[src/rtl/bus_dev_pkg.sv]
// Shared definitions for the bus device endpoint:
// destination-field width, destination extractor and error-flag bit positions.
package bus_dev_pkg;

    localparam int ID_W    = 8;
    localparam int PKT_MAX = 64;

    typedef enum int unsigned {
        ERR_TX_OVF = 0,
        ERR_TX_UNF = 1,
        ERR_RX_OVF = 2,
        ERR_RX_UNF = 3
    } err_bit_e;

    // Destination ID is the top ID_W bits of a packet of width sz.
    // The packet is passed zero-extended to PKT_MAX bits.
    function automatic logic [ID_W-1:0] dest_of(
        input logic [PKT_MAX-1:0] pkt,
        input int unsigned        sz
    );
        return ID_W'(pkt >> (sz - ID_W));
    endfunction

endpackage

[src/rtl/bus_dev_port_fifo.sv]
// First-word fall-through FIFO with separate occupancy count.
// Ports: clk, reset (sync, active-high), wr/wdata write side, rd/rdata
// read side (rdata is the head, 0 when empty), count, empty, full, and
// single-cycle ovf (write dropped) / unf (read while empty) strobes.
module fwft_fifo #(
    parameter int width = 16,
    parameter int depth = 8
) (
    input  logic                     clk,
    input  logic                     reset,
    input  logic                     wr,
    input  logic [width-1:0]         wdata,
    input  logic                     rd,
    output logic [width-1:0]         rdata,
    output logic [$clog2(depth):0]   count,
    output logic                     empty,
    output logic                     full,
    output logic                     ovf,
    output logic                     unf
);

    localparam int AW = $clog2(depth);
    localparam int CW = AW + 1;

    logic [width-1:0] mem [depth];
    logic [AW-1:0]    wptr;
    logic [AW-1:0]    rptr;
    logic [CW-1:0]    cnt;
    logic             do_wr;
    logic             do_rd;

    assign empty = (cnt == '0);
    assign full  = (cnt == CW'(depth));
    assign count = cnt;

    // A same-cycle read frees a slot, so a write while full still lands.
    assign do_rd = rd && !empty;
    assign do_wr = wr && (!full || do_rd);
    assign ovf   = wr && !do_wr;
    assign unf   = rd && empty;

    assign rdata = empty ? '0 : mem[rptr];

    always_ff @(posedge clk) begin
        if (reset) begin
            wptr <= '0;
            rptr <= '0;
            cnt  <= '0;
        end else begin
            if (do_wr)
                wptr <= wptr + 1'b1;
            if (do_rd)
                rptr <= rptr + 1'b1;
            case ({do_wr, do_rd})
                2'b10:   cnt <= cnt + 1'b1;
                2'b01:   cnt <= cnt - 1'b1;
                default: cnt <= cnt;
            endcase
        end
    end

    // Storage needs no reset; reset only blocks a write in that cycle.
    always_ff @(posedge clk) begin
        if (!reset && do_wr)
            mem[wptr] <= wdata;
    end

endmodule

[src/rtl/bus_dev_port.sv]
// Per-device bus endpoint: TX FIFO offered to the arbiter (pndng/D_pop/pop),
// RX FIFO fed by destination-filtered bus deliveries (push/D_push).
// Ports: clk, reset; host TX tx_data/tx_push/tx_full; bus pndng/D_pop/pop,
// push/D_push; host RX rx_data/rx_valid/rx_pop; status tx_count, rx_count,
// sticky err_flags and saturating misroute_cnt.
module bus_dev_port
    import bus_dev_pkg::*;
#(
    parameter int         pckg_sz   = 16,
    parameter int         depth     = 8,
    parameter logic [7:0] dev_id    = 8'h00,
    parameter logic [7:0] broadcast = 8'hFF
) (
    input  logic                   clk,
    input  logic                   reset,
    input  logic [pckg_sz-1:0]     tx_data,
    input  logic                   tx_push,
    output logic                   tx_full,
    output logic                   pndng,
    output logic [pckg_sz-1:0]     D_pop,
    input  logic                   pop,
    input  logic                   push,
    input  logic [pckg_sz-1:0]     D_push,
    output logic [pckg_sz-1:0]     rx_data,
    output logic                   rx_valid,
    input  logic                   rx_pop,
    output logic [$clog2(depth):0] tx_count,
    output logic [$clog2(depth):0] rx_count,
    output logic [3:0]             err_flags,
    output logic [7:0]             misroute_cnt
);

    logic            tx_empty;
    logic            tx_ovf;
    logic            tx_unf;
    logic            rx_empty;
    logic            rx_full;
    logic            rx_ovf;
    logic            rx_unf;
    logic            rx_wr;
    logic            hit;
    logic [ID_W-1:0] dst;

    assign dst   = dest_of(PKT_MAX'(D_push), pckg_sz);
    assign hit   = (dst == dev_id) || (dst == broadcast);
    assign rx_wr = push && hit;

    fwft_fifo #(
        .width (pckg_sz),
        .depth (depth)
    ) u_tx (
        .clk   (clk),
        .reset (reset),
        .wr    (tx_push),
        .wdata (tx_data),
        .rd    (pop),
        .rdata (D_pop),
        .count (tx_count),
        .empty (tx_empty),
        .full  (tx_full),
        .ovf   (tx_ovf),
        .unf   (tx_unf)
    );

    fwft_fifo #(
        .width (pckg_sz),
        .depth (depth)
    ) u_rx (
        .clk   (clk),
        .reset (reset),
        .wr    (rx_wr),
        .wdata (D_push),
        .rd    (rx_pop),
        .rdata (rx_data),
        .count (rx_count),
        .empty (rx_empty),
        .full  (rx_full),
        .ovf   (rx_ovf),
        .unf   (rx_unf)
    );

    assign pndng    = !tx_empty;
    assign rx_valid = !rx_empty;

    always_ff @(posedge clk) begin
        if (reset) begin
            err_flags <= '0;
        end else begin
            if (tx_ovf)
                err_flags[ERR_TX_OVF] <= 1'b1;
            if (tx_unf)
                err_flags[ERR_TX_UNF] <= 1'b1;
            if (rx_ovf)
                err_flags[ERR_RX_OVF] <= 1'b1;
            if (rx_unf)
                err_flags[ERR_RX_UNF] <= 1'b1;
        end
    end

    always_ff @(posedge clk) begin
        if (reset)
            misroute_cnt <= '0;
        else if (push && !hit && misroute_cnt != 8'hFF)
            misroute_cnt <= misroute_cnt + 8'd1;
    end

endmodule

[config.mk]
export PLATFORM = ihp-sg13g2
export DESIGN_NAME = bus_dev_port
export DESIGN_NICKNAME = d
export VERILOG_FILES = /design/src/rtl/bus_dev_pkg.sv /design/src/rtl/bus_dev_port_fifo.sv /design/src/rtl/bus_dev_port.sv
export SDC_FILE = /design/constraint.sdc
export NUM_CORES = 1
export LEC_CHECK = 0
export BUFFER_PORTS_ARGS = -buffer_cell sg13g2_buf_2
export CAP_MARGIN = 25
export CORE_MARGIN = 20
export CORE_UTILIZATION = 55
export DETAILED_ROUTE_END_ITERATION = 8
export HOLD_SLACK_MARGIN = 0.06
export PLACE_DENSITY_LB_ADDON = 0.05
export SYNTH_ARGS = -nofsm -noshare
export SYNTH_HDL_FRONTEND = slang
export SYNTH_SLANG_ARGS = --single-unit
[constraint.sdc]
create_clock -name clk -period 2.7 [get_ports clk]
set_clock_uncertainty 0.05 [all_clocks]
set_input_delay 0.405 -clock clk [delete_from_list [all_inputs] [get_ports clk]]
set_output_delay 0.405 -clock clk [all_outputs]
set_load 0.005 [all_outputs]
==> impl_metrics.ini, run 1 <==
[clock_network]
max-clock-path-buffers = 3
number_of_buffers_inserted_to_repair_setup_after_cts = 0
clock_slew_at_the_register_clock_pins_of_the_worst_setup_and_hold_paths_ns = 0.03
postCtsHoldBufs = 0
cts_num_sinks = 294
insertion_delay_ns = 0.30
post_cts.resized_instances = 0
clock_tree_from_tritoncts = done
clockRootBuffer = sg13g2_buf_8
cts.htree.levels = 3
numCtsBuffers = 46

[pwr]
sequential_power_share_pct = 57.4
power.share.combinational_pct = 10.1
max-vdd-ir-drop_mv = 9.29
powerDensity_nw_per_um2 = 376
swShare_pct = 17.3
power.clock.fraction_pct = 32.5
power.net_switching_mw = 1.94
p_int_mw = 9.28
leakagePower_nw = 1190

[floorplan]
initial_utilization_pct = 56.3
coreArea_sq_um = 45600
num_io_pins = 93
placementRows = 56
fp.dieArea_sq_um = 65600
die_y_um = 256
tap_cells = 0
fp.dieW_um = 256

[sta]
final_period_minus_worst_setup_slack_ns = 2.15
worst_pin_slew_ns = 0.500
grt_setup_unrepaired = no
finalHoldWorstSlack_ns = 0.233
finalHoldViolCount = 0
slew-limit-headroom_pct = 80.0
timing.final.crit_share_pct = 79.5
fanout_violations = 0
aggregate_negative_setup_slack_ns = 0
slew_violations = 0
max_clock_freq_mhz = 466
setup_viol = 0

[detailed_routing]
wl_um = 41100
drcViolationCount = 0
antenna_violating_nets_post_route = 0
firstDrtPassIters = 4
avgViaCountPerCell = 5.56
detail_route.iter0.violations = 372
route.vias.total = 8310
routedWlPerCell_um = 27.5

[finish]
post_layout_nonfiller_instances = 1494
insertedDiodeCount = 0
fill_cells = 2085
area_growth_syn_to_layout_pct = 16.3
multi_input_comb_area_sq_um = 9690
ratio_of_cells_with_drive_above_1_in_the_final_layout_pct = 13.5
layout.nets = 1530
storage_cell_area_sq_um = 14400

[placed_design]
number_of_buffers_inserted_by_port_buffering = 92
placed_cells_incl_taps = 1444
finalWeightedCongestion = 0.526
detailedPlacementHpwl_um = 30700

[hold_path]
holdCritPathClass = reg -> reg
hold_depth = 2

[synthesis]
syn-mean-instance-area_sq_um = 23.5
synth-warning-count = 1
netlist_instances = 1092
post_synth_num_cell_types = 36
post_synth_instance_area_sq_um = 25700
postSynthRegisterBits = 294
synth_seq_area_share_pct = 56.1

[critical_path]
reg2regPathDepth = 6
cp.depth = 5
cp_top_family = buffers and inverters
crit_path_cell_trace = buf_1, mux4_1, nand2b_1, a21oi_1, buf_2
worst-path-max-fanout = 8
slowest_stage = sg13g2_buf_1
cp.required_ns = 2.25
crit_path_start_kind = register
worstPathArrival_ns = 1.69
cp-end-kind = output pin
setup.worst_path.class = reg -> out
crit_buf_inv = 2
worst_path_largest_cell_delay_ns = 0.42

[global_route]
overflow = 0
grt_first_pass_wirelength_um = 64200
maximum_number_of_pins_on_one_net_before_global_route_repair = 9
first_global_vias = 9286
initial_antenna_violation_count = 0
globalRouteTotalUtil_pct = 8.31

[status]
run_status = completed

[run]
max_cap_viol_count = 0
-- cells in the mapped netlist (all sizes together) --
| cell | count | area (sq um) |
|---|---|---|
| o21ai | 27 | 245 |
| or2 | 7 | 63.5 |
| nand3 | 15 | 136 |
| and4 | 4 | 58.1 |
| xnor2 | 8 | 116 |
| nor4 | 9 | 152 |
| nor2b | 10 | 90.7 |
| a21oi | 44 | 399 |
| and3 | 4 | 50.8 |
| nand2 | 144 | 1200 |
| nand4 | 10 | 109 |
| inv | 28 | 154 |
| nand2b | 36 | 327 |
| a22oi | 1 | 10.8 |
| buf | 115 | 1420 |
| xor2 | 11 | 160 |
| a221oi | 2 | 29.0 |
| tiehi | 1 | 7.26 |
| or4 | 7 | 102 |
| mux4 | 64 | 2440 |
| nand3b | 3 | 38.1 |
| nor2 | 36 | 269 |
| a21o | 1 | 12.7 |
| and2 | 6 | 54.4 |
| mux2 | 194 | 3520 |
| dfrbpq | 294 | 14400 |
| nor3 | 11 | 114 |
-- power by group through the flow --
stage / logic, mW / registers (mW) / clock network (mW)
after global routing: 1.26 / 6.47 / 3.83
final: 1.13 / 6.44 / 3.64
after detailed placement: 1.14 / 6.49 / 0
after global placement: 1.14 / 6.49 / 0
after floorplan: 0.846 / 6.42 / 0
after CTS: 1.15 / 6.45 / 3.68
-- layer usage --
layer | routed length [um] | track usage [%]
Metal5 | 0 | 0
Metal4 | 167 | 0
Metal3 | 19100 | 14.0
Metal2 | 21900 | 19.9
-- worst reg2reg max path: cells and delay by family, from the launching register on --
kind | cells | stage delay [ns]
buf+inv | 1 | 0.27
flops | 1 | 0.26
mux | 1 | 0.16
simple gates | 4 | 0.83
-- kinds of logic (layout without fill, tap and decap cells) --
| group | Yosys count | after routing | synth area share (%) |
|---|---|---|---|
| flip-flops | 294 | 294 | 56.1 |
| buffers and inverters | 143 | 252 | 6.12 |
| AND/OR/NAND/NOR | 302 | 302 | 10.8 |
| other | 1 | 294 | 0.0283 |
| AO/OA/AOI/OAI | 75 | 75 | 2.71 |
| XOR/XNOR | 19 | 19 | 1.07 |
| multiplexers | 258 | 258 | 23.2 |
-- cell usage in the layout (no fill, tap or decap), types with 3 or more instances in the layout --
master             n
sg13g2_nand2_1   102
sg13g2_or2_1       7
sg13g2_xor2_1     11
sg13g2_buf_1      76
sg13g2_mux2_1    194
sg13g2_buf_16     40
sg13g2_o21ai_1    27
sg13g2_nor2b_1    10
sg13g2_nand2_2    42
sg13g2_buf_2      98
sg13g2_nand4_1    10
sg13g2_nor4_2      5
sg13g2_nor2_1     34
sg13g2_xnor2_1     8
sg13g2_and2_1      6
sg13g2_nand3_1    15
sg13g2_nand2b_1   36
sg13g2_nor3_1      9
sg13g2_buf_8       9
sg13g2_a21oi_1    44
sg13g2_mux4_1     64
sg13g2_nor4_1      4
sg13g2_dfrbpq_1  294
sg13g2_inv_1      27
sg13g2_nand3b_1    3
sg13g2_and4_1      4
sg13g2_or4_1       7
sg13g2_tiehi     294
-- stage by stage --
stage               instance area [sq um]  power (mW)  worst slack, ns  utilization, %
floorplan                           27800        7.27             1.27               -
global placement                    27800        7.62            0.692            61.0
detailed placement                  27800        7.63            0.613            61.0
CTS                                 29900        11.3            0.524            65.4
global route                        29900        11.6            0.432            65.4
finish                              29900        11.2            0.553            65.4
-- final timing paths --
kind	slack, ns	start	end
max	0.55	register	rx_data[3]
max reg2reg	1.00	u_tx.count[0]	u_tx.mem[6][9]
min reg2reg	0.23	err_flags[0]	err_flags[0]
min	0.23	err_flags[0]	err_flags[0]
-- flip-flops by register name, indices dropped and copies added, names as in the netlist, named ones only --
| name | count |
|---|---|
| misroute_cnt | 8 |
| u_rx.mem | 128 |
| u_tx.rptr | 3 |
| err_flags | 4 |
| u_rx.rptr | 3 |
| u_tx.mem | 128 |
| u_rx.wptr | 3 |
| u_rx.count | 4 |
| u_tx.wptr | 3 |
| u_tx.count | 4 |
-- area by class of cell --
class	instances	share of cell area, %
inverters	28	0.517
clock buffers	49	6.79
multi-input cells	654	32.5
flip-flops and latches	294	48.2
repair buffers	174	4.82
tie cells	294	7.15
clock inverters	1	0.0243
(Power assumes the default switching activity.)
==> run 2: changes to the inputs <==
==> constraint.sdc (replaced) <==
create_clock -name clk -period 2.05 [get_ports clk]
set_clock_uncertainty 0.05 [all_clocks]
set_input_delay 0.3075 -clock clk [delete_from_list [all_inputs] [get_ports clk]]
set_output_delay 0.3075 -clock clk [all_outputs]
set_load 0.005 [all_outputs]
==> impl_metrics.ini, run 2 (synthesis results as in run 1) <==
[detailed_routing]
wl_um = 40800
antenna_violating_nets_post_route = 0
drcViolationCount = 0
avgViaCountPerCell = 5.57
detail_route.iter0.violations = 314
route.vias.total = 8421
firstDrtPassIters = 4
routedWlPerCell_um = 27.0

[clock_network]
clock_slew_at_the_register_clock_pins_of_the_worst_setup_and_hold_paths_ns = 0.03
clockRootBuffer = sg13g2_buf_8
max-clock-path-buffers = 3
insertion_delay_ns = 0.31
postCtsHoldBufs = 0
cts_num_sinks = 294
cts.htree.levels = 3
clock_tree_from_tritoncts = done
numCtsBuffers = 46

[sta]
max_clock_freq_mhz = 537
aggregate_negative_setup_slack_ns = 0
setup_viol = 0
fanout_violations = 0
grt_setup_unrepaired = no
slew_violations = 0
worst_pin_slew_ns = 0.504
final_period_minus_worst_setup_slack_ns = 1.86
slew-limit-headroom_pct = 79.9
timing.final.crit_share_pct = 90.8
finalHoldViolCount = 0

[finish]
area_growth_syn_to_layout_pct = 17.1
ratio_of_cells_with_drive_above_1_in_the_final_layout_pct = 14.4
largest_registers = u_rx.mem (128), u_tx.mem (128), misroute_cnt (8)
layout.nets = 1547
highest_count_cells_in_the_layout_ignoring_fill_and_taps = 294 x sg13g2_dfrbpq_1, 294 x sg13g2_tiehi, 194 x sg13g2_mux2_1
insertedDiodeCount = 0

[critical_path]
cp.required_ns = 1.69
slowest_stage = sg13g2_dfrbpq_1
setup.worst_path.class = reg -> out
cp-end-kind = output pin
crit_buf_inv = 2
reg2regPathDepth = 6
cp_top_family = flip-flops
crit_top_cell = sg13g2_buf_2
crit_path_cell_trace = buf_2, mux4_1, nand2_1, a21oi_1, buf_2
cp.depth = 5
worst_path_largest_cell_delay_ns = 0.37
worst-path-max-fanout = 8
worstPathArrival_ns = 1.50
crit_path_start_kind = register

[floorplan]
tap_cells = 0
die_y_um = 256
initial_utilization_pct = 56.3
fp.dieArea_sq_um = 65600
coreArea_sq_um = 45600
placementRows = 56
num_io_pins = 93
fp.dieW_um = 256

[pwr]
power.clock.fraction_pct = 32.5
max-vdd-ir-drop_mv = 5.44
leakagePower_nw = 1170
power.net_switching_mw = 2.55
powerDensity_nw_per_um2 = 492
fin_total_pwr_mw = 14.8
power.share.combinational_pct = 10.1
swShare_pct = 17.2
p_int_mw = 12.2
sequential_power_share_pct = 57.4

[run]
max_cap_viol_count = 0

[hold_path]
holdCritPathClass = in -> reg
hold_depth = 2

[global_route]
grt_first_pass_wirelength_um = 64200
globalRouteTotalUtil_pct = 8.28
initial_antenna_violation_count = 0
overflow = 0
first_global_vias = 9322
maximum_number_of_pins_on_one_net_before_global_route_repair = 9

[placed_design]
detailedPlacementHpwl_um = 30900
number_of_buffers_inserted_by_port_buffering = 92
finalWeightedCongestion = 0.530

[status]
run_status = completed
-- run 2: what timing repair did --
action / 4_1_cts / 5_1_grt
setup endpoints to repair: 0 / 1
setup buffers: 0 / 0
resized for setup: 0 / 1
-- run 2: cell type report --
type / count / area (sq um)
clock buffers: 49 / 2030
repair buffers: 191 / 1640
fillers: 2083 / 15600
clock inverters: 1 / 7.26
tie cells: 294 / 2130
multi-input cells: 654 / 9690
flip-flops and latches: 294 / 14400
inverters: 28 / 154
-- run 2: path summary, 6_finish.rpt --
check | from | end | slack (ns)
worst min-delay path | reset | u_rx.wptr[1] | 0.14
worst max-delay path | register | rx_data[1] | 0.19
worst min register to register | err_flags[3] | err_flags[3] | 0.23
worst max register to register | u_rx.count[0] | u_rx.mem[6][5] | 0.36
-- run 2: per-layer routing --
layer	up-vias	GRT usage, %	wire length [um]	part of all wire, %
Metal4	0	0	369	0.90
Metal2	3729	19.3	21000	51
Metal5	-	0	0	0
Metal3	59	14.3	19400	48
Metal1	4633	-	-	-
-- run 2: through the flow --
step	instance area, sq um	worst slack (ns)	utilization (%)	instances	hold WS (ns)
after floorplan	27800	0.717	-	1385	0.210
after global placement	28000	0.203	61.4	1461	0.224
after detailed placement	28000	0.152	61.4	1461	0.227
after CTS	30100	0.0779	65.9	1511	0.117
after global routing	30100	0.0454	65.9	1511	0.119
final	30100	0.189	65.9	1511	0.139
-- run 2: power groups by stage --
stage | registers, mW | logic, mW | clock network [mW]
2_1_floorplan | 8.46 | 1.11 | 0
3_3_place_gp | 8.55 | 1.48 | 0
3_5_place_dp | 8.56 | 1.49 | 0
4_1_cts | 8.50 | 1.51 | 4.86
5_1_grt | 8.53 | 1.65 | 5.03
6_report | 8.49 | 1.49 | 4.80
==> run 3: changes to the inputs <==
--- a/config.mk
+++ b/config.mk
@@ -7,7 +7,6 @@
 export LEC_CHECK = 0
 export BUFFER_PORTS_ARGS = -buffer_cell sg13g2_buf_2
 export CAP_MARGIN = 25
-export CORE_MARGIN = 20
 export CORE_UTILIZATION = 55
 export DETAILED_ROUTE_END_ITERATION = 8
 export HOLD_SLACK_MARGIN = 0.06
==> impl_metrics.ini, run 3 (synthesis results as in run 1) <==
[status]
run_status = completed

[sta]
worst_pin_slew_ns = 0.398
postLayoutSetupSlackWorst_ns = 0.152
finalHoldWorstSlack_ns = 0.136
fanout_violations = 0
max_clock_freq_mhz = 527
finalHoldViolCount = 0
timing.final.crit_share_pct = 92.6
final_period_minus_worst_setup_slack_ns = 1.90
setup_viol = 0
slew_violations = 0
grt_setup_unrepaired = no
aggregate_negative_setup_slack_ns = 0
slew-limit-headroom_pct = 84.1

[global_route]
initial_antenna_violation_count = 0
grt_first_pass_wirelength_um = 64400
first_global_vias = 9384
globalRouteTotalUtil_pct = 8.64
maximum_number_of_pins_on_one_net_before_global_route_repair = 9
overflow = 0

[pwr]
leakagePower_nw = 1170
power.net_switching_mw = 2.56
fin_total_pwr_mw = 14.8
power.clock.fraction_pct = 32.5
swShare_pct = 17.3
max-vdd-ir-drop_mv = 6.52
sequential_power_share_pct = 57.4
power.share.combinational_pct = 10.1
p_int_mw = 12.2
powerDensity_nw_per_um2 = 492

[clock_network]
postCtsHoldBufs = 0
cts_num_sinks = 294
clock_slew_at_the_register_clock_pins_of_the_worst_setup_and_hold_paths_ns = 0.03
insertion_delay_ns = 0.31
post_cts.resized_instances = 0
clockRootBuffer = sg13g2_buf_8
clock_tree_from_tritoncts = done
number_of_buffers_inserted_to_repair_setup_after_cts = 0
numCtsBuffers = 46
cts.htree.levels = 3
max-clock-path-buffers = 3

[critical_path]
worstPathArrival_ns = 1.54
worst-path-max-fanout = 8
crit_path_cell_trace = buf_1, mux4_1, nand2b_1, a21oi_1, buf_2
cp.required_ns = 1.69
reg2reg_from = u_rx.count[0]
slowest_stage = sg13g2_dfrbpq_1
setup.worst_path.class = reg -> out
crit_path_start_kind = register
worst_path_largest_cell_delay_ns = 0.39
cp-end-kind = output pin

[placed_design]
placed_cells_incl_taps = 1458
finalWeightedCongestion = 0.490
detailedPlacementHpwl_um = 30600
dp_worst_setup_slack_ns = 0.179
number_of_buffers_inserted_by_port_buffering = 92

[finish]
multi_input_comb_area_sq_um = 9690
area_growth_syn_to_layout_pct = 17.0
layout.nets = 1544
storage_cell_area_sq_um = 14400
fill_cells = 2092
insertedDiodeCount = 0
post_layout_nonfiller_instances = 1508
largest_registers = u_rx.mem (128), u_tx.mem (128), misroute_cnt (8)
ratio_of_cells_with_drive_above_1_in_the_final_layout_pct = 14.6
highest_count_cells_in_the_layout_ignoring_fill_and_taps = 294 x sg13g2_dfrbpq_1, 294 x sg13g2_tiehi, 194 x sg13g2_mux2_1

[detailed_routing]
wl_um = 40600
firstDrtPassIters = 4
avgViaCountPerCell = 5.58
antenna_violating_nets_post_route = 0
routedWlPerCell_um = 26.9
drcViolationCount = 0
route.vias.total = 8409
detail_route.iter0.violations = 304

[floorplan]
tap_cells = 0
num_io_pins = 93
fp.dieArea_sq_um = 63000
coreArea_sq_um = 45600
die_y_um = 251
placementRows = 56
initial_utilization_pct = 56.3
fp.dieW_um = 251

[hold_path]
holdCritPathClass = in -> reg
hold_path.startpoint = reset

[run]
max_cap_viol_count = 0
run 3: cell types whose count changed in the layout (fill, tap and decap cells not counted), sizes merged:
cell	before	now
buf	240	237
run 3: cell type report:
cell class	count	share of cell area [%]
Sequential cell	294	47.9
Inverter	28	0.513
Timing Repair Buffer	188	5.43
Clock buffer	49	6.74
Clock inverter	1	0.0242
Tie cell	294	7.10
Multi-Input combinational cell	654	32.3
run 3: worst paths after layout:
| check | endpoint | slack (ns) | cells after the start |
|---|---|---|---|
| max | D_pop[13] | 0.15 | 5 |
| min | u_rx.wptr[1] | 0.14 | 2 |
| max reg2reg | u_rx.mem[0][6] | 0.50 | 6 |
| min reg2reg | err_flags[3] | 0.23 | 2 |
run 3: per-stage QoR:
stage	utilization, %	cell area (sq um)
after detailed placement	61.4	28000
after global routing	65.9	30000
final	65.9	30000
after CTS	65.9	30000
after floorplan	-	27800
after global placement	61.4	28000
run 3: power groups by stage:
stage	combinational (mW)	clock, mW	sequential [mW]
after floorplan	1.11	0	8.46
after global placement	1.48	0	8.54
after detailed placement	1.50	0	8.55
after CTS	1.51	4.86	8.49
after global routing	1.66	5.06	8.52
final	1.50	4.80	8.48
run 3: layer usage:
layer | routed length [um] | GRT usage, % | part of all wire, % | vias to the layer above
Metal5 | 0 | 0 | 0 | -
Metal4 | 161 | 0 | 0.40 | 0
Metal3 | 18700 | 14.5 | 46 | 37
Metal2 | 21800 | 20.5 | 54 | 3747
Metal1 | - | - | - | 4625
run 3: worst max-delay path: cells and delay by family (launching register included):
kind	cells	cell delay, ns
and+or+nand+nor	1	0.05
muxes	1	0.30
buffers and inverters	2	0.41
AOI/OAI and AO/OA	1	0.09
DFF	1	0.39
